## config.mk

```make
export PLATFORM = asap7
export DESIGN_NAME = mv_result_drain
export DESIGN_NICKNAME = d
export VERILOG_FILES = /design/src/rtl/mv_result_drain.sv
export SDC_FILE = /design/constraint.sdc
export NUM_CORES = 1
export LEC_CHECK = 0
export ABC_AREA = 1
export BUFFER_PORTS_ARGS = -buffer_cell BUFx2_ASAP7_75t_R
export CAP_MARGIN = 10
export CORE_AREA = 1.5 1.5 12.7 12.9
export CORNER = TC
export CTS_CLUSTER_DIAMETER = 30
export DETAILED_ROUTE_END_ITERATION = 6
export DIE_AREA = 0 0 14.2 14.4
export PLACE_DENSITY_LB_ADDON = 0.3
export SYNTH_ARGS = -nofsm -noshare
export SYNTH_HDL_FRONTEND = slang
export SYNTH_SLANG_ARGS = --single-unit
```

## constraint.sdc

```tcl
# times in ps, capacitances in fF
create_clock -name clk_i -period 745 [get_ports clk_i]
set_clock_uncertainty 5 [all_clocks]
set_input_delay 0 -clock clk_i [delete_from_list [all_inputs] [get_ports clk_i]]
set_output_delay 0 -clock clk_i [all_outputs]
set_load 10 [all_outputs]
```

## src/rtl/mv_result_drain.sv

```systemverilog
// mv_result_drain: reads the N result words of the matrix-vector multiplier
// back out of the result RAM, streams them over a valid/ready interface and
// keeps track of the largest element and its index.
//
// Reads are issued against a credit counted over the 2-entry output buffer
// plus the one read that can be in flight across the RAM latency. The buffer
// therefore never overflows, and the consumer may stall at any time.

module mv_result_drain #(
  parameter  int N          = 3,
  parameter  int DW         = 8,
  parameter  int BRAM_DEPTH = 32,
  localparam int RW         = 2*DW + $clog2(N),
  localparam int AW         = $clog2(BRAM_DEPTH),
  localparam int IW         = $clog2(N) + 1
) (
  input  logic          clk_i,
  input  logic          rst_i,        // asynchronous, active low
  input  logic          start_i,
  input  logic [AW-1:0] base_addr_i,
  output logic          rd_en_o,
  output logic [AW-1:0] rd_addr_o,
  input  logic [RW-1:0] rd_data_i,
  output logic          out_valid_o,
  input  logic          out_ready_i,
  output logic [RW-1:0] out_data_o,
  output logic [IW-1:0] out_idx_o,
  output logic          out_last_o,
  output logic          busy_o,
  output logic          done_o,
  output logic [RW-1:0] max_val_o,
  output logic [IW-1:0] max_idx_o
);

  typedef enum logic [1:0] {
    S_IDLE,
    S_READ,
    S_DRAIN,
    S_DONE
  } state_e;

  state_e        state_q;
  logic [AW-1:0] addr_q;       // base address plus issue count, wrapped
  logic [IW-1:0] issue_cnt_q;  // reads issued this drain
  logic [IW-1:0] ret_cnt_q;    // RAM words returned into the buffer
  logic [IW-1:0] acc_cnt_q;    // words accepted by the consumer
  logic          rd_pend_q;    // a read was issued last cycle; its data is on rd_data_i now
  logic          busy_q;
  logic          done_q;
  logic [RW-1:0] max_val_q;
  logic [IW-1:0] max_idx_q;

  // Output buffer: slot 0 is the head and drives the stream outputs.
  logic [1:0]    occ_q;
  logic [RW-1:0] s0_data_q, s1_data_q;
  logic [IW-1:0] s0_idx_q,  s1_idx_q;

  logic          pop;
  logic [1:0]    inflight_sum;
  logic          credit;

  // A word leaves the buffer only when it is both offered and taken.
  assign pop = out_valid_o && out_ready_i;

  // Occupancy plus the read whose data lands this cycle; a pop in the same
  // cycle frees a slot early enough for one more read.
  assign inflight_sum = occ_q + {1'b0, rd_pend_q};
  assign credit       = (inflight_sum < 2'd2) || ((inflight_sum == 2'd2) && pop);

  // Reads are issued combinationally so that the pop-this-cycle credit can be
  // used immediately, keeping one word per cycle with the consumer ready.
  assign rd_en_o   = (state_q == S_READ) && credit;
  assign rd_addr_o = addr_q;

  assign out_valid_o = (occ_q != 2'd0);
  assign out_data_o  = s0_data_q;
  assign out_idx_o   = s0_idx_q;
  assign out_last_o  = out_valid_o && (s0_idx_q == IW'(N-1));

  assign busy_o    = busy_q;
  assign done_o    = done_q;
  assign max_val_o = max_val_q;
  assign max_idx_o = max_idx_q;

  // Drain sequencing: read issue, return/accept counting and max tracking.
  // NOTE: every sequential assignment uses <= so all registers update from the
  // same pre-edge values regardless of statement order within the block.
  always_ff @(posedge clk_i or negedge rst_i) begin
    if (!rst_i) begin
      state_q     <= S_IDLE;
      addr_q      <= '0;
      issue_cnt_q <= '0;
      ret_cnt_q   <= '0;
      acc_cnt_q   <= '0;
      rd_pend_q   <= 1'b0;
      busy_q      <= 1'b0;
      done_q      <= 1'b0;
      max_val_q   <= '0;
      max_idx_q   <= '0;
    end else begin
      done_q    <= 1'b0;
      rd_pend_q <= rd_en_o;

      if (rd_en_o) begin
        addr_q      <= (addr_q == AW'(BRAM_DEPTH-1)) ? '0 : addr_q + 1'b1;
        issue_cnt_q <= issue_cnt_q + 1'b1;
      end

      if (rd_pend_q) begin
        ret_cnt_q <= ret_cnt_q + 1'b1;
      end

      // Words arrive in index order, so a strict compare keeps the lowest
      // index on ties; the first accepted word always loads.
      if (pop) begin
        acc_cnt_q <= acc_cnt_q + 1'b1;
        if ((acc_cnt_q == '0) || (out_data_o > max_val_q)) begin
          max_val_q <= out_data_o;
          max_idx_q <= out_idx_o;
        end
      end

      case (state_q)
        S_IDLE: begin
          if (start_i) begin
            state_q     <= S_READ;
            addr_q      <= base_addr_i;
            issue_cnt_q <= '0;
            ret_cnt_q   <= '0;
            acc_cnt_q   <= '0;
            max_val_q   <= '0;
            max_idx_q   <= '0;
            busy_q      <= 1'b1;
          end
        end
        S_READ: begin
          if (rd_en_o && (issue_cnt_q == IW'(N-1))) begin
            state_q <= S_DRAIN;
          end
        end
        S_DRAIN: begin
          if (pop && (acc_cnt_q == IW'(N-1))) begin
            state_q <= S_DONE;
            done_q  <= 1'b1;
          end
        end
        S_DONE: begin
          busy_q  <= 1'b0;
          state_q <= S_IDLE;
        end
        default: state_q <= S_IDLE;
      endcase
    end
  end

  // Two-slot FIFO: write lands the cycle after a read, pop shifts slot 1 forward.
  // NOTE: the buffer slots are reset even though occupancy alone guards them,
  // because the stream outputs are driven straight from slot 0 and must read 0.
  always_ff @(posedge clk_i or negedge rst_i) begin
    if (!rst_i) begin
      occ_q     <= 2'd0;
      s0_data_q <= '0;
      s0_idx_q  <= '0;
      s1_data_q <= '0;
      s1_idx_q  <= '0;
    end else begin
      case ({rd_pend_q, pop})
        2'b10: begin
          if (occ_q == 2'd0) begin
            s0_data_q <= rd_data_i;
            s0_idx_q  <= ret_cnt_q;
          end else begin
            s1_data_q <= rd_data_i;
            s1_idx_q  <= ret_cnt_q;
          end
          occ_q <= occ_q + 2'd1;
        end
        2'b01: begin
          s0_data_q <= s1_data_q;
          s0_idx_q  <= s1_idx_q;
          occ_q     <= occ_q - 2'd1;
        end
        2'b11: begin
          if (occ_q == 2'd1) begin
            s0_data_q <= rd_data_i;
            s0_idx_q  <= ret_cnt_q;
          end else begin
            s0_data_q <= s1_data_q;
            s0_idx_q  <= s1_idx_q;
            s1_data_q <= rd_data_i;
            s1_idx_q  <= ret_cnt_q;
          end
        end
        default: ;
      endcase
    end
  end

endmodule

```

[Word-level counts from Yosys, hierarchy flattened]
Cells that the tools add are included.
Word-level totals
  flip-flop bits (word level): 84
  input port bits: 27
  output and inout port bits: 52
  logic and storage cells: 104
Cells by class
  add/subtract/negate cells: 7
  magnitude comparators: 2
  equal/unequal tests: 18
  muxes and demuxes: 42
  reduce and logical (&&, ||, !) cells: 20
Operator list (number)
  18-bit two-way mux: 8
  18-bit case mux with 3 select lines: 1
  3-bit two-way mux: 17
  18-bit case mux with 2 select lines: 1
  5-bit two-way mux: 4
  18-bit > comparator: 1
  2-bit == test (second input constant): 5
  2-bit inequality test (second input constant): 5
  3-bit by 1-bit adder with 3-bit output (second input constant): 3
  3-bit by 2-bit == test with 1-bit output (second input constant): 3
  3-bit case mux with 3 select lines: 1
  2-bit case mux with 4 select lines: 1
  2-bit nonzero test: 4
  2-bit by 1-bit == test with 1-bit output (second input constant): 3
  1-bit logical AND: 6
  2-bit two-way mux: 3
  3-bit case mux with 2 select lines: 1
  3-bit AND reduction: 2
  5-bit by 1-bit adder with 5-bit output (second input constant): 1
  5-bit == test (second input constant): 1
  2-bit zero test: 2
  2-bit case mux with 2 select lines: 1
  2-bit AND reduction: 2
  3-bit zero test: 1
  other kinds (9): 12

[Depth between registers and ports, before layout]
Gate-level depths: netlist of run 1.
  depth in word-level cells: 8
  mapped depth: 12
  gate-level depth less buffers: 11

[Least setup slack after synthesis of run 1]
Ideal clock, no wire load.
  path type: reg2reg
  start: register max_val_q[10] (netlist: max_val_o[10])
  end: register max_val_q[4] (netlist: max_val_o[4])
  library setup time: 22.3 ps
  data arrival time: 318.0 ps
  data required time: 717.7 ps
  path slack: 399.6 ps
  stages on the path, launching flop included: 11
  path buffers: 1
  clock period less this slack: 345.4 ps
  cell sequence: DFFASRHQNx1 > INVx1 > AO22x1 > NOR3x2 > AND2x4 > AND2x4 > AOI21x1 > OAI21x1 > BUFx6f > AND2x4 > NOR2x2
On the way
  longest elaborated chain between the ends: 6
RTL lines
  from (decl): RTL line 50  | logic [RW-1:0] max_val_q;
  from (signal assigned): RTL line 118  | max_val_q <= out_data_o;
  18-bit > comparator (*): RTL line 117  | if ((acc_cnt_q == '0) || (out_data_o > max_val_q)) begin
  1-bit logical OR (*): RTL line 117
  18-bit two-way mux (*): RTL line 117
  18-bit two-way mux (*): RTL line 115  | if (pop) begin
  18-bit two-way mux: RTL line 125  | if (start_i) begin
  18-bit two-way mux (*): RTL line 123  | case (state_q)
Mark *: on every way between the ends. The rest lies on a longest branch, timed or not.
A chain may end at the register's enable or synchronous reset.

[Final worst setup path of run 1]
  start: register occ_q[0]
  end: register s0_data_q[15] (netlist: out_data_o[15])
On the way
  longest elaborated chain between the ends: 5
  elaborated cells on any way between the ends: 12
  classes of those cells: eq/ne: 5; mux: 2; reduce/logical: 5
RTL lines
  from (decl): RTL line 54  | logic [1:0] occ_q;
  from (signal assigned): RTL line 176  | occ_q <= occ_q + 2'd1;
  from (signal assigned): RTL line 181  | occ_q <= occ_q - 2'd1;
  2-bit nonzero test: RTL line 75  | assign out_valid_o = (occ_q != 2'd0);
  1-bit logical AND: RTL line 63  | assign pop = out_valid_o && out_ready_i;
  2-bit == test / 2-bit by 1-bit == test with 1-bit output (equally long branches): RTL line 167  | case ({rd_pend_q, pop})
  2-bit inequality test (no line) / 3-bit nonzero test (equally long branches)
  2-bit AND reduction (no line)
  to (signal assigned): RTL line 170  | s0_data_q <= rd_data_i;
  to (signal assigned): RTL line 179  | s0_data_q <= s1_data_q;
  to (signal assigned): RTL line 185  | s0_data_q <= rd_data_i;
  to (decl): RTL line 55  | logic [RW-1:0] s0_data_q, s1_data_q;
Several ways; a longest one is shown, not always the timed one.

==> metrics.md, run 1 <==
| Metric | Value |
|---|---|
| Post-layout min period | `~450 ps` |
| Worst Tran Pin Value | `266 ps` |
| Crit path from | `occ_q[0]` |
| Clock tree from TritonCTS | `done` |
| Run status | `complete, no violations` |
| Total wirelength of the detailed-routed design | `approximately 1.4 mm` |
| Top-Level Pins | `79` |
| Count of antenna-violating nets left after detailed routing | `0` |
| Sequential cell fraction of total power | `a little over a quarter` |
| Most common library cell in the layout ignoring fill and taps | `BUFx2_ASAP7_75t_R` |
| Final weighted congestion in routability-driven placement | `0.559` |
| Worst setup EP type | `flop` |
| Reg2Reg Launch Point | `occ_q[0]` |
| Wire length of the first global-routing pass | `2.32 mm` |
| Family with the most delay on the worst path | `buffers and inverters` |
| H-Tree Level Count | `3` |
| FILL cells | `600` |
| Net Sw Frac | `between 50% and 60%` |
| M2 wire length | `499 um` |
| DR WL M4 | `128 um` |
| Summed negative setup slack over all endpoints | `0 ps` |
| Final setup violation count | `0` |
| Cell with the largest stage delay on the worst path | `INVx1_ASAP7_75t_R` |
| Worst path cell trace | `AND2x2 > NOR2x1 > AO21x1 > INVx1 > AOI22x1` |
| Sum of M3 wire segment lengths after detailed routing | `around 760 um` |
| Area of the multi-input gates | `34.7 um^2` |
| Uppermost metal layer occupied by signal nets | `M5` |
| Worst Hold Launch | `rd_data_i[6]` |
| Effective utilization at floorplan | `59.4%` |
| Leakage power figure | `58.7 nW` |
| Gate count after technology mapping | `520` |
| Worst setup path category | `reg2reg` |
| Number of max-slew violations in the final report | `0` |
| Sequential standard cell area | `31.8 um^2` |
| Number of design-rule violations left by the first detailed-router iteration | `118` |
| Number of buffers between clock root and the deepest sink | `2` |
| Part of the total power dissipated in the clock network | `under 10%` |
| Overall die area | `between 200 and 250 um^2` |
| Setup repair after global routing missed its margin | `no` |
| Number of synthesized register bits | `84` |
| Average cell area after synthesis | `0.141 um^2` |
| Crit Path Max Fanout | `22` |
| Inserted Clock Buffers | `9` |
| Clock Sink Count | `84` |
| Count of inserted antenna diode cells | `0` |
| Post-synthesis instance area | `73.6 um^2` |
| Via count of the first global-routing pass | `4,939` |
| Share of power burned in combinational logic | `between 60% and 70%` |
| Routed vias | `5,228` |
| Layout cell share with drive strength beyond 1 | `38.9%` |
| Core region area | `124 um^2` |
| Sequential-to-total area share from yosys stat | `43.3%` |
| Worst slew margin relative to its limit | `17.0%` |
| Residual DRC | `0` |
| Maximum number of pins on one net before global-route repair | `62` |
| Max-capacitance violation count | `0` |
| DPL Wire Length | `between 1 and 1.5 mm` |
| # nets final | `around 770` |
| CTS clock-pin slew for the worst setup and hold paths | `25 ps` |
| Fraction of the cycle the final worst path needs | `a little over 60%` |
| Worst-Skew Late Latency | `around 64 ps` |
| Worst EP required | `782 ps` |
| Wirelength per Cell | `1.73 um` |
| Tot GR Track Use | `8.73%` |
| Max Fclk | `2220 MHz` |
| Psw | `0.570 mW` |
| IR Drop Worst-Case VDD | `7.02 mV` |
| Internal power | `around 0.54 mW` |
| Max incr delay on CP | `146 ps` |
| Signed area change from the synthesized netlist to the final layout | `23.0%` |
| Die extent in y | `14.4 um` |
| Power density normalized to cell area | `12,300 nW/um^2` |
| Fraction of synthesis flops using an asynchronous set or reset pin | `100%` |
| Unique cell type count in the Yosys netlist | `37` |
| Routed vias/inst | `6.29` |
| Input/output buffers | `just under 80` |
| Standard-cell rows | `41` |
| Buffer cell driving the clock tree root | `BUFx4_ASAP7_75t_R` |
| Arrival @ worst endpoint | `488 ps` |
| Remaining Overflow, GRT | `0` |
| Die X | `about 14 um` |
| Initial DRT Pass Iterations | `4` |
| Synth warn | `1` |
| Commonest non-fill, non-tap cells in the layout | `150 x BUFx2_ASAP7_75t_R, 85 x INVx1_ASAP7_75t_R, 84 x DFFASRHQNx1_ASAP7_75t_R, 84 x TIEHIx1_ASAP7_75t_R, 45 x NAND2x1_ASAP7_75t_R` |
| CP bufs+invs | `1` |
| Path category of the worst min-delay check | `in2reg` |
| Main synth FF type | `DFFASRHQNx1_ASAP7_75t_R` |
| CP startpoint kind | `flop` |
| Final Hold Fails | `0` |
| Share of the core filled with cells | `73.1%` |
-- final timing paths --
check / endpoint / slack [ps] / depth (start not counted)
setup / recovery: out_data_o[15] / 295 / 5
hold / removal: s1_data_q[6] / 3 / 6
setup reg to reg: out_data_o[15] / 295 / 5
hold reg to reg: out_idx_o[1] / 55 / 1
max in group asynchronous: acc_cnt_q[1] / 663 / 5
min in group asynchronous: max_val_o[13] / 4 / 5
-- power groups by stage --
stage,clock [mW],combinational [mW],sequential [mW]
2_1_floorplan,0,0.639,0.292
3_3_place_gp,0,0.704,0.301
3_5_place_dp,0,0.716,0.304
4_1_cts,0.0833,0.730,0.300
5_1_grt,0.0876,0.756,0.305
6_report,0.0822,0.730,0.300
-- per-stage QoR --
stage | cell area (um^2) | setup slack [ps] | power (mW) | hold WS, ps | instances
4_1_cts | 90.4 | 303 | 1.11 | 0.0213 | 829
3_3_place_gp | 83.7 | 318 | 1.01 | 14.3 | 745
6_report | 90.5 | 295 | 1.11 | 2.51 | 831
2_1_floorplan | 77.2 | 400 | 0.930 | -26.2 | 603
5_1_grt | 90.5 | 281 | 1.15 | 0.0237 | 831
3_5_place_dp | 83.7 | 308 | 1.02 | 16.5 | 745
-- layout make-up --
type / instances / area share (%)
repair buffers: 151 / 12.2
inverters: 106 / 5.65
well taps: 82 / 2.64
flip-flops and latches: 84 / 35.2
multi-input cells: 308 / 38.4
clock inverters: 3 / 0.242
clock buffers: 13 / 1.63
tie cells: 84 / 4.06
-- Yosys cell counts (4+ instances only) --
master                   instances  area, um^2
BUFx2_ASAP7_75t_R               16        1.17
OAI21x1_ASAP7_75t_R             33        3.85
BUFx6f_ASAP7_75t_R               4       0.583
INVx3_ASAP7_75t_R                4       0.292
AND2x2_ASAP7_75t_R               6       0.525
NOR2x2_ASAP7_75t_R              23        3.35
INVx2_ASAP7_75t_R               13       0.758
AOI21x1_ASAP7_75t_R             11        1.28
NAND2x1_ASAP7_75t_R             45        3.94
DFFASRHQNx1_ASAP7_75t_R         84        31.8
AND3x1_ASAP7_75t_R               6       0.525
OA21x2_ASAP7_75t_R              29        2.96
INVx1_ASAP7_75t_R               86        3.76
AO21x1_ASAP7_75t_R              33        2.89
AOI22x1_ASAP7_75t_R             23        3.35
AND2x4_ASAP7_75t_R              22        3.21
XNOR2x2_ASAP7_75t_R              4       0.642
NOR2x1_ASAP7_75t_R              42        3.67
XOR2x2_ASAP7_75t_R               9        1.44
-- kinds of logic (layout without fill, tap and decap cells) --
kind of cell / count (synthesis) / count (layout) / share of synthesized area (%)
DFF: 84 / 84 / 43.3
adders and majority gates: 3 / 3 / 0.535
AOI/OAI and AO/OA: 134 / 134 / 20.4
buffers and inverters: 127 / 273 / 9.44
other: 1 / 84 / 0.0595
and+or+nand+nor: 158 / 158 / 23.4
xor gates and xnor gates: 13 / 13 / 2.83
-- layer usage --
layer,track usage (%),vias up
M1,-,1981
M2,18.5,2877
M3,18.7,308
M4,2.74,62
M5,2.71,0
M6,0,0
M7,0,-
-- tightest hold or removal path, delay by kind of cell --
| kind | cells | cell delay, ps |
|---|---|---|
| buffers and inverters | 4 | 60 |
| AND/OR/NAND/NOR | 1 | 11 |
| AO/OA/AOI/OAI | 1 | 18 |
-- state kept, by name (all words and copies together), names as in the netlist, 5 cells and up --
| register | flops |
|---|---|
| max_val_o | 18 |
| rd_addr_o | 5 |
| s1_data_q | 18 |
| out_data_o | 18 |
-- timing repair --
item | in CTS | in global routing
resized for setup | 0 | 0
setup buffers | 0 | 0
hold buffers | 68 | 2
hold endpoints to repair | 67 | 2
Power figures use the tool's default switching activity.
==> run 2, diff against run 1 <==
ABC_AREA = 0   (was 1)
CORE_AREA = 1.5 1.5 12.6 12.8   (was 1.5 1.5 12.7 12.9)
DIE_AREA = 0 0 14.1 14.3   (was 0 0 14.2 14.4)
clock period = 420 ps   (was 745 ps; I/O delays follow)
==> run 2 against run 1 <==
- synthesized cell count decreased by 6.5%
- total power up 67%
- utilization is 0.29 points lower
- wire length is 4.8% higher
==> metrics.md, run 2 <==
| Metric | Value |
|---|---|
| Die X | `14.1 um (was 14.2 um)` |
| Unique cell type count in the Yosys netlist | `38 (was 37)` |
| DR WL M4 | `180 um (was 128 um)` |
| Arrival @ worst endpoint | `427 ps (was 488 ps)` |
| Fraction of synthesis flops using an asynchronous set or reset pin | `100% (unchanged)` |
| Post-synthesis instance area | `69.8 um^2 (was 73.6 um^2)` |
| Maximum number of pins on one net before global-route repair | `71 (was 62)` |
| Remaining Overflow, GRT | `0 (unchanged)` |
| Internal power | `0.973 mW (was 0.543 mW)` |
| Setup repair after global routing missed its margin | `no (unchanged)` |
| Max-capacitance violation count | `0 (unchanged)` |
| Number of hold buffers added after cts | `97 (was 68)` |
| Clock tree from TritonCTS | `done (unchanged)` |
| Number of design-rule violations left by the first detailed-router iteration | `187 (was 118)` |
| Area of the multi-input gates | `32.7 um^2 (was 34.7 um^2)` |
| Overall die area | `202 um^2 (was 204 um^2)` |
| Max Fclk | `2600 MHz (was 2220 MHz)` |
| Share of the core filled with cells | `72.8% (was 73.1%)` |
| Main synth FF type | `DFFASRHQNx1_ASAP7_75t_R (unchanged)` |
| Part of the total power dissipated in the clock network | `8.1% (was 7.4%)` |
| Library cell with the highest instance count after synthesis | `DFFASRHQNx1_ASAP7_75t_R (was INVx1_ASAP7_75t_R)` |
| Setup slack at placement | `38.8 ps (was 308 ps)` |
| Basic-gate share of the synthesized area counting and, or, nand and nor cells | `14.6% (was 23.4%)` |
| Main combinational cell family by area after synthesis | `compound AO/OA/AOI/OAI gates (was simple AND/OR/NAND/NOR gates)` |
| Layout cell share with drive strength beyond 1 | `41.0% (was 38.9%)` |
| Gate count after technology mapping | `486 (was 520)` |
| Worst setup path category | `reg2reg (unchanged)` |
| CTS clock-pin slew for the worst setup and hold paths | `28 ps (was 25 ps)` |
| Number of setup buffers added after CTS | `0 (unchanged)` |
| Share of the synthesized area in the top cell type | `45.6% (was 43.3%)` |
| Count of inserted antenna diode cells | `0 (unchanged)` |
| Inserted Clock Buffers | `9 (unchanged)` |
| Cell with the largest stage delay on the worst path | `DFFASRHQNx1_ASAP7_75t_R (was INVx1_ASAP7_75t_R)` |
| Post-DP Area | `80.4 um^2 (was 83.7 um^2)` |
| DPL Wire Length | `1.03 mm (about the same)` |
| FILL cells | `599 (was 600)` |
| Worst-Skew Late Latency | `66 ps (was 64 ps)` |
| Effective utilization at floorplan | `57.0% (was 59.4%)` |
| Crit Path Max Fanout | `14 (was 22)` |
| Run status | `complete, no violations (unchanged)` |
| Sequential cell fraction of total power | `29.2% (was 27.0%)` |
| Number of buffers between clock root and the deepest sink | `2 (unchanged)` |
| Post-layout min period | `385 ps (was 450 ps)` |
| Standard-cell rows | `41 (unchanged)` |
| Cell type with the highest occurrence count on the critical path | `OA211x2_ASAP7_75t_R` |
| Library cell occupying the most area in the post-synthesis netlist | `DFFASRHQNx1_ASAP7_75t_R (unchanged)` |
| Wirelength per Cell | `1.83 um (was 1.73 um)` |
| Net Sw Frac | `47.8% (was 51.2%)` |
| Final setup violation count | `0 (unchanged)` |
| Routed vias | `5,460 (was 5,228)` |
| Worst path cell trace | `XNOR2x1 > OA211x2 > OA211x2 > AND4x2 > OAI21x1 > AOI221x1 > BUFx6f > OA211x2 (was AND2x2 > NOR2x1 > AO21x1 > INVx1 > AOI22x1)` |
| Total wirelength of the detailed-routed design | `1.51 mm (was 1.44 mm)` |
| Routed vias/inst | `6.63 (was 6.29)` |
| Summed negative setup slack over all endpoints | `0 ps (unchanged)` |
| M2 wire length | `496 um (was 499 um)` |
| Fraction of the cycle the final worst path needs | `91.7% (was 60.5%)` |
| Parity-gate share of the synthesized area counting xor and xnor cells | `4.86% (was 2.83%)` |
| Share of the synthesized area in compound gates (AO/OA/AOI/OAI) | `27.2% (was 20.4%)` |
| M2 capacity usage during global routing | `21.1% (was 18.5%)` |
| Top cell types by occurrence after synthesis | `84 x DFFASRHQNx1_ASAP7_75t_R, 73 x AO21x1_ASAP7_75t_R, 56 x INVx1_ASAP7_75t_R (was 86 x INVx1_ASAP7_75t_R, 84 x DFFASRHQNx1_ASAP7_75t_R, 45 x NAND2x1_ASAP7_75t_R)` |
| Buffer cell driving the clock tree root | `BUFx4_ASAP7_75t_R (unchanged)` |
| Most utilized layer in the global route result | `M2 (was M3)` |
| Power density normalized to cell area | `20,900 nW/um^2 (was 12,300 nW/um^2)` |
| Max incr delay on CP | `81 ps (was 146 ps)` |
| Number of synthesized register bits | `84 (unchanged)` |
| Most common library cell in the layout ignoring fill and taps | `BUFx2_ASAP7_75t_R (unchanged)` |
| Worst Tran Pin Value | `168 ps (was 266 ps)` |
| Leakage power figure | `58.2 nW (was 58.7 nW)` |
| Sum of M3 wire segment lengths after detailed routing | `793 um (was 759 um)` |
| Path category of the worst min-delay check | `in2reg (unchanged)` |
| Share of power burned in combinational logic | `62.7% (was 65.6%)` |
| Post-synthesis adder-cell area fraction | `0.188% (was 0.535%)` |
| Tot GR Track Use | `9.32% (was 8.73%)` |
| Psw | `0.891 mW (was 0.570 mW)` |
| CP startpoint kind | `flop (unchanged)` |
| Sequential standard cell area | `31.8 um^2 (unchanged)` |
| Top-Level Pins | `79 (unchanged)` |
| Worst slew margin relative to its limit | `47.3% (was 17.0%)` |
| Count of antenna-violating nets left after detailed routing | `0 (unchanged)` |
| Synth warn | `1 (unchanged)` |
| Fin area | `89.3 um^2 (was 90.5 um^2)` |
| # nets final | `763 (was 771)` |
| Number of max-slew violations in the final report | `0 (unchanged)` |
| Core region area | `123 um^2 (was 124 um^2)` |
| Commonest non-fill, non-tap cells in the layout | `175 x BUFx2_ASAP7_75t_R, 84 x DFFASRHQNx1_ASAP7_75t_R, 84 x TIEHIx1_ASAP7_75t_R (was 150 x BUFx2_ASAP7_75t_R, 85 x INVx1_ASAP7_75t_R, 84 x DFFASRHQNx1_ASAP7_75t_R, 84 x TIEHIx1_ASAP7_75t_R, 45 x NAND2x1_ASAP7_75t_R)` |
| Average cell area after synthesis | `0.144 um^2 (was 0.141 um^2)` |
| Worst EP required | `462 ps (was 782 ps)` |
| Wire length of the first global-routing pass | `2.48 mm (was 2.32 mm)` |
| Residual DRC | `0 (unchanged)` |
| Worst Setup Slack, final | `34.7 ps (was 295 ps)` |
| M4 track demand over resource in global routing | `2.41% (was 2.74%)` |
| Worst setup EP type | `flop (unchanged)` |
| IR Drop Worst-Case VDD | `11.5 mV (was 7.02 mV)` |
| Initial DRT Pass Iterations | `4 (unchanged)` |
| H-Tree Level Count | `3 (unchanged)` |
| Final weighted congestion in routability-driven placement | `0.553 (was 0.559)` |
| Signed area change from the synthesized netlist to the final layout | `27.8% (was 23.0%)` |
| GR Util M3 | `19.7% (was 18.7%)` |
| Sequential-to-total area share from yosys stat | `45.6% (was 43.3%)` |
| Biggest area contributors in the synthesized netlist | `DFFASRHQNx1_ASAP7_75t_R 46%, AO21x1_ASAP7_75t_R 9.1%, OA211x2_ASAP7_75t_R 8.5%, NAND2x1_ASAP7_75t_R 6.4%, AOI21x1_ASAP7_75t_R 3.5% (was DFFASRHQNx1_ASAP7_75t_R 43%, NAND2x1_ASAP7_75t_R 5.4%, OAI21x1_ASAP7_75t_R 5.2%, INVx1_ASAP7_75t_R 5.1%, NOR2x1_ASAP7_75t_R 5.0%)` |
| Input/output buffers | `78 (unchanged)` |
| Final Hold Fails | `0 (unchanged)` |
| Die extent in y | `14.3 um (was 14.4 um)` |
| Clock Sink Count | `84 (unchanged)` |
| Via count of the first global-routing pass | `5,118 (was 4,939)` |
-- run 2: cell count changes after synthesis, sizes merged, moves of 20 or more --
| cell | before | now |
|---|---|---|
| INV | 106 | 61 |
| AO21 | 33 | 73 |
| AOI22 | 23 | 3 |
| OAI21 | 33 | 7 |
| OA21 | 29 | 8 |
| NOR2 | 65 | 22 |
| OA211 | 1 | 51 |
-- run 2: per-layer routing --
metal / up-vias / share of wire [%]
M3: 361 / 53
M6: 0 / 0
M1: 2069 / -
M5: 0 / 2.5
M2: 2975 / 33
M7: - / 0
M4: 55 / 12
-- run 2: cells by family (layout without fill, tap and decap cells) --
group	Yosys count	in the layout
flip-flops	84	84
AND/OR/NAND/NOR	111	111
adder cells (fa/ha/maj)	1	1
XOR/XNOR	21	21
AO/OA/AOI/OAI	176	176
buffers and inverters	92	264
other	1	84
-- run 2: critical path, delay by kind of cell, from the launching register on --
kind	cells	cell delay, ps
AOI/OAI and AO/OA	5	153
DFF	1	81
and+or+nand+nor	1	57
buffers and inverters	1	37
xor gates and xnor gates	1	31
-- run 2: worst paths after layout --
| kind | startpoint | end | slack (ps) | cells past startpoint |
|---|---|---|---|---|
| setup / recovery | out_data_o[8] | max_val_o[16] | 35 | 8 |
| hold / removal | rd_data_i[7] | s1_data_q[7] | 3 | 5 |
| setup reg to reg | out_data_o[8] | max_val_o[16] | 35 | 8 |
| hold reg to reg | out_data_o[7] | out_data_o[7] | 61 | 1 |
| max in group asynchronous | rst_i | out_data_o[12] | 306 | 8 |
| min in group asynchronous | rst_i | out_idx_o[0] | 14 | 7 |
-- run 2: area by class of cell --
type                       instances  share of cell area, %
tap                               82                   2.68
clock buffer                      12                   1.54
inverter                          61                   3.09
multi-input combinational        309                   36.6
tie                               84                   4.12
timing repair buffer             187                   15.8
sequential                        84                   35.7
clock inverter                     4                  0.425
-- run 2: power by group through the flow --
| stage | combinational, mW | sequential (mW) | clock, mW |
|---|---|---|---|
| finish | 1.17 | 0.544 | 0.151 |
| global placement | 1.09 | 0.546 | 0 |
| detailed placement | 1.11 | 0.550 | 0 |
| CTS | 1.17 | 0.542 | 0.150 |
| floorplan | 0.957 | 0.532 | 0 |
| global route | 1.22 | 0.553 | 0.157 |
-- run 2: through the flow --
stage	hold slack (ps)	power [mW]	instances
final	2.71	1.86	823
after global routing	0.625	1.93	823
after CTS	1.69	1.86	823
after detailed placement	22.4	1.66	710
after global placement	21.3	1.64	710
after floorplan	-26.2	1.49	569
==> run 3, diff against run 2 <==
CORE_AREA = 1.5 1.5 12.9 13.1   (was 1.5 1.5 12.6 12.8)
DIE_AREA = 0 0 14.4 14.6   (was 0 0 14.1 14.3)
PLACE_DENSITY = 0.81   (was default)
PLACE_DENSITY_LB_ADDON = default   (was 0.3)
==> run 3 against run 2 <==
- first-iteration DRC count is 26% lower
- critical path depth stayed put
- non-clock buffer count is 1 higher
- clock-buffer cell count is 1 higher
- cell area is 0.26% lower
- wire length is 0.53% higher
==> metrics.md, run 3 (synthesis gave the netlist of run 2 again) <==
| Metric | Value |
|---|---|
| Path category of the worst min-delay check | `in2reg (unchanged)` |
| Worst slack on hold paths | `3.11 ps (was 2.71 ps)` |
| Die X | `14.4 um (was 14.1 um)` |
| Overall die area | `210 um^2 (was 202 um^2)` |
| Routed vias/inst | `6.65 (was 6.63)` |
| Run status | `complete, no violations (unchanged)` |
| R2R Setup Slk | `36 ps (was 35 ps)` |
| Buffer cell driving the clock tree root | `BUFx4_ASAP7_75t_R (unchanged)` |
| Most common library cell in the layout ignoring fill and taps | `BUFx2_ASAP7_75t_R (unchanged)` |
| Hold Path Cell Cnt | `5 (unchanged)` |
| CP startpoint kind | `flop (unchanged)` |
| Pwr Total | `1.86 mW (about the same)` |
| Setup repair after global routing missed its margin | `no (unchanged)` |
| Number of setup buffers added after CTS | `0 (unchanged)` |
| Clock Sink Count | `84 (unchanged)` |
| R2R Path End | `max_val_o[17] (was max_val_o[16])` |
| Worst Hold Launch | `rd_data_i[2] (was rd_data_i[7])` |
| Final Hold Fails | `0 (unchanged)` |
| CTS clock-pin slew for the worst setup and hold paths | `26 ps (was 28 ps)` |
| Setup slack at placement | `48.2 ps (was 38.8 ps)` |
| Number of hold buffers added after cts | `92 (was 97)` |
| Resized Gates After CTS | `0` |
| Number of max-slew violations in the final report | `0 (unchanged)` |
| Signed area change from the synthesized netlist to the final layout | `27.5% (was 27.8%)` |
| Max Fclk | `2600 MHz (about the same)` |
| Input/output buffers | `78 (unchanged)` |
| Fin area | `89.0 um^2 (was 89.3 um^2)` |
| Wirelength per Cell | `1.84 um (was 1.83 um)` |
| Worst EP required | `474 ps (was 462 ps)` |
| Worst slew margin relative to its limit | `53.0% (was 47.3%)` |
| Crit Path Max Fanout | `17 (was 14)` |
| Routed vias | `5,490 (was 5,460)` |
| FILL cells | `616 (was 599)` |
| Commonest non-fill, non-tap cells in the layout | `178 x BUFx2_ASAP7_75t_R, 84 x DFFASRHQNx1_ASAP7_75t_R, 84 x TIEHIx1_ASAP7_75t_R (was 175 x BUFx2_ASAP7_75t_R, 84 x DFFASRHQNx1_ASAP7_75t_R, 84 x TIEHIx1_ASAP7_75t_R)` |
| Die extent in y | `14.6 um (was 14.3 um)` |
| Fin cells | `825 (was 823)` |
| Post-layout min period | `384 ps (was 385 ps)` |
| Wire length of the first global-routing pass | `2.45 mm (was 2.48 mm)` |
| Logic depth of the worst register-to-register path | `8 (unchanged)` |
| Number of design-rule violations left by the first detailed-router iteration | `139 (was 187)` |
| Core region area | `129 um^2 (was 123 um^2)` |
| # nets final | `764 (was 763)` |
| Hold endpoint | `s1_data_q[2] (was s1_data_q[7])` |
| Effective utilization at floorplan | `54.3% (was 57.0%)` |
| Clock tree from TritonCTS | `done (unchanged)` |
| Summed negative setup slack over all endpoints | `0 ps (unchanged)` |
| Reg2Reg Launch Point | `out_data_o[13] (was out_data_o[8])` |
| Leakage power figure | `57.7 nW (was 58.2 nW)` |
| Inserted Clock Buffers | `9 (unchanged)` |
| Final weighted congestion in routability-driven placement | `0.566 (was 0.553)` |
| Arrival @ worst endpoint | `438 ps (was 427 ps)` |
| Number of buffers between clock root and the deepest sink | `2 (unchanged)` |
| DPL Wire Length | `1.04 mm (was 1.03 mm)` |
| Final setup violation count | `0 (unchanged)` |
| Remaining Overflow, GRT | `0 (unchanged)` |
| Count of antenna-violating nets left after detailed routing | `0 (unchanged)` |
| Worst setup path category | `reg2reg (unchanged)` |
| Worst Tran Pin Value | `151 ps (was 168 ps)` |
| Maximum number of pins on one net before global-route repair | `52 (was 71)` |
| Residual DRC | `0 (unchanged)` |
| Number of instances in the placed design | `712 (was 710)` |
| Via count of the first global-routing pass | `5,124 (was 5,118)` |
| H-Tree Level Count | `3 (unchanged)` |
| Layout cell share with drive strength beyond 1 | `41.0% (unchanged)` |
| Top-Level Pins | `79 (unchanged)` |
| Post-DP Area | `80.2 um^2 (was 80.4 um^2)` |
| Max-capacitance violation count | `0 (unchanged)` |
| Worst-Skew Late Latency | `64 ps (was 66 ps)` |
| Standard-cell rows | `42 (was 41)` |
| Fraction of the cycle the final worst path needs | `91.5% (was 91.7%)` |
| Total wirelength of the detailed-routed design | `1.52 mm (was 1.51 mm)` |
| Power density normalized to cell area | `20,800 nW/um^2 (was 20,900 nW/um^2)` |
| Count of inserted antenna diode cells | `0 (unchanged)` |
| Initial DRT Pass Iterations | `4 (unchanged)` |
| Tot GR Track Use | `8.81% (was 9.32%)` |
| Worst setup EP type | `flop (unchanged)` |
| Share of the core filled with cells | `69.2% (was 72.8%)` |
| Worst Setup Slack, final | `35.7 ps (was 34.7 ps)` |
| IR Drop Worst-Case VDD | `6.74 mV (was 11.5 mV)` |
==> run 3: report_power, final <==
| part | internal, mW | leakage, nW | switching, mW |
|---|---|---|---|
| Clock | 0.0643 | 2.04 | 0.0807 |
| Sequential | 0.415 | 14.8 | 0.133 |
| Combinational | 0.487 | 40.8 | 0.675 |
| Total | 0.966 | 57.7 | 0.889 |
==> run 3: critical path, stage by stage, from the launching register on <==
cell and delay [ps]:
DFFASRHQNx1_ASAP7_75t_R 86, XOR2x2_ASAP7_75t_R 39, AO221x1_ASAP7_75t_R 34, NOR3x1_ASAP7_75t_R 20
AND4x2_ASAP7_75t_R 44, BUFx3_ASAP7_75t_R 30, AOI221x1_ASAP7_75t_R 33, BUFx3_ASAP7_75t_R 43
OA211x2_ASAP7_75t_R 39
==> run 3: metal layers <==
| layer | global-route usage [%] | wire length (um) |
|---|---|---|
| M3 | 18.3 | 771 |
| M6 | 0 | 0 |
| M5 | 2.29 | 47 |
| M2 | 20.2 | 540 |
| M4 | 2.01 | 158 |
| M7 | 0 | 0 |
==> run 3: area by class of cell <==
| cell class | instances | area [um^2] | share of cell area (%) |
|---|---|---|---|
| tie | 84 | 3.67 | 4.13 |
| timing repair buffer | 188 | 13.9 | 15.7 |
| inverter | 61 | 2.76 | 3.09 |
| sequential | 84 | 31.8 | 35.8 |
| multi-input combinational | 309 | 32.7 | 36.7 |
| tap | 84 | 2.45 | 2.75 |
| clock inverter | 2 | 0.219 | 0.246 |
| clock buffer | 13 | 1.44 | 1.62 |
==> run 3: worst max-delay path by stage <==
stage,startpoint,endpoint,slack [ps],depth (start not counted)
after floorplan,out_data_o[12],max_idx_o[0],60,8
after global placement,out_data_o[13],max_val_o[13],54,8
after detailed placement,out_data_o[13],max_val_o[16],48,8
after CTS,out_data_o[13],max_val_o[16],42,8
after global routing,out_data_o[13],max_val_o[16],27,8
final,out_data_o[13],max_val_o[17],36,8
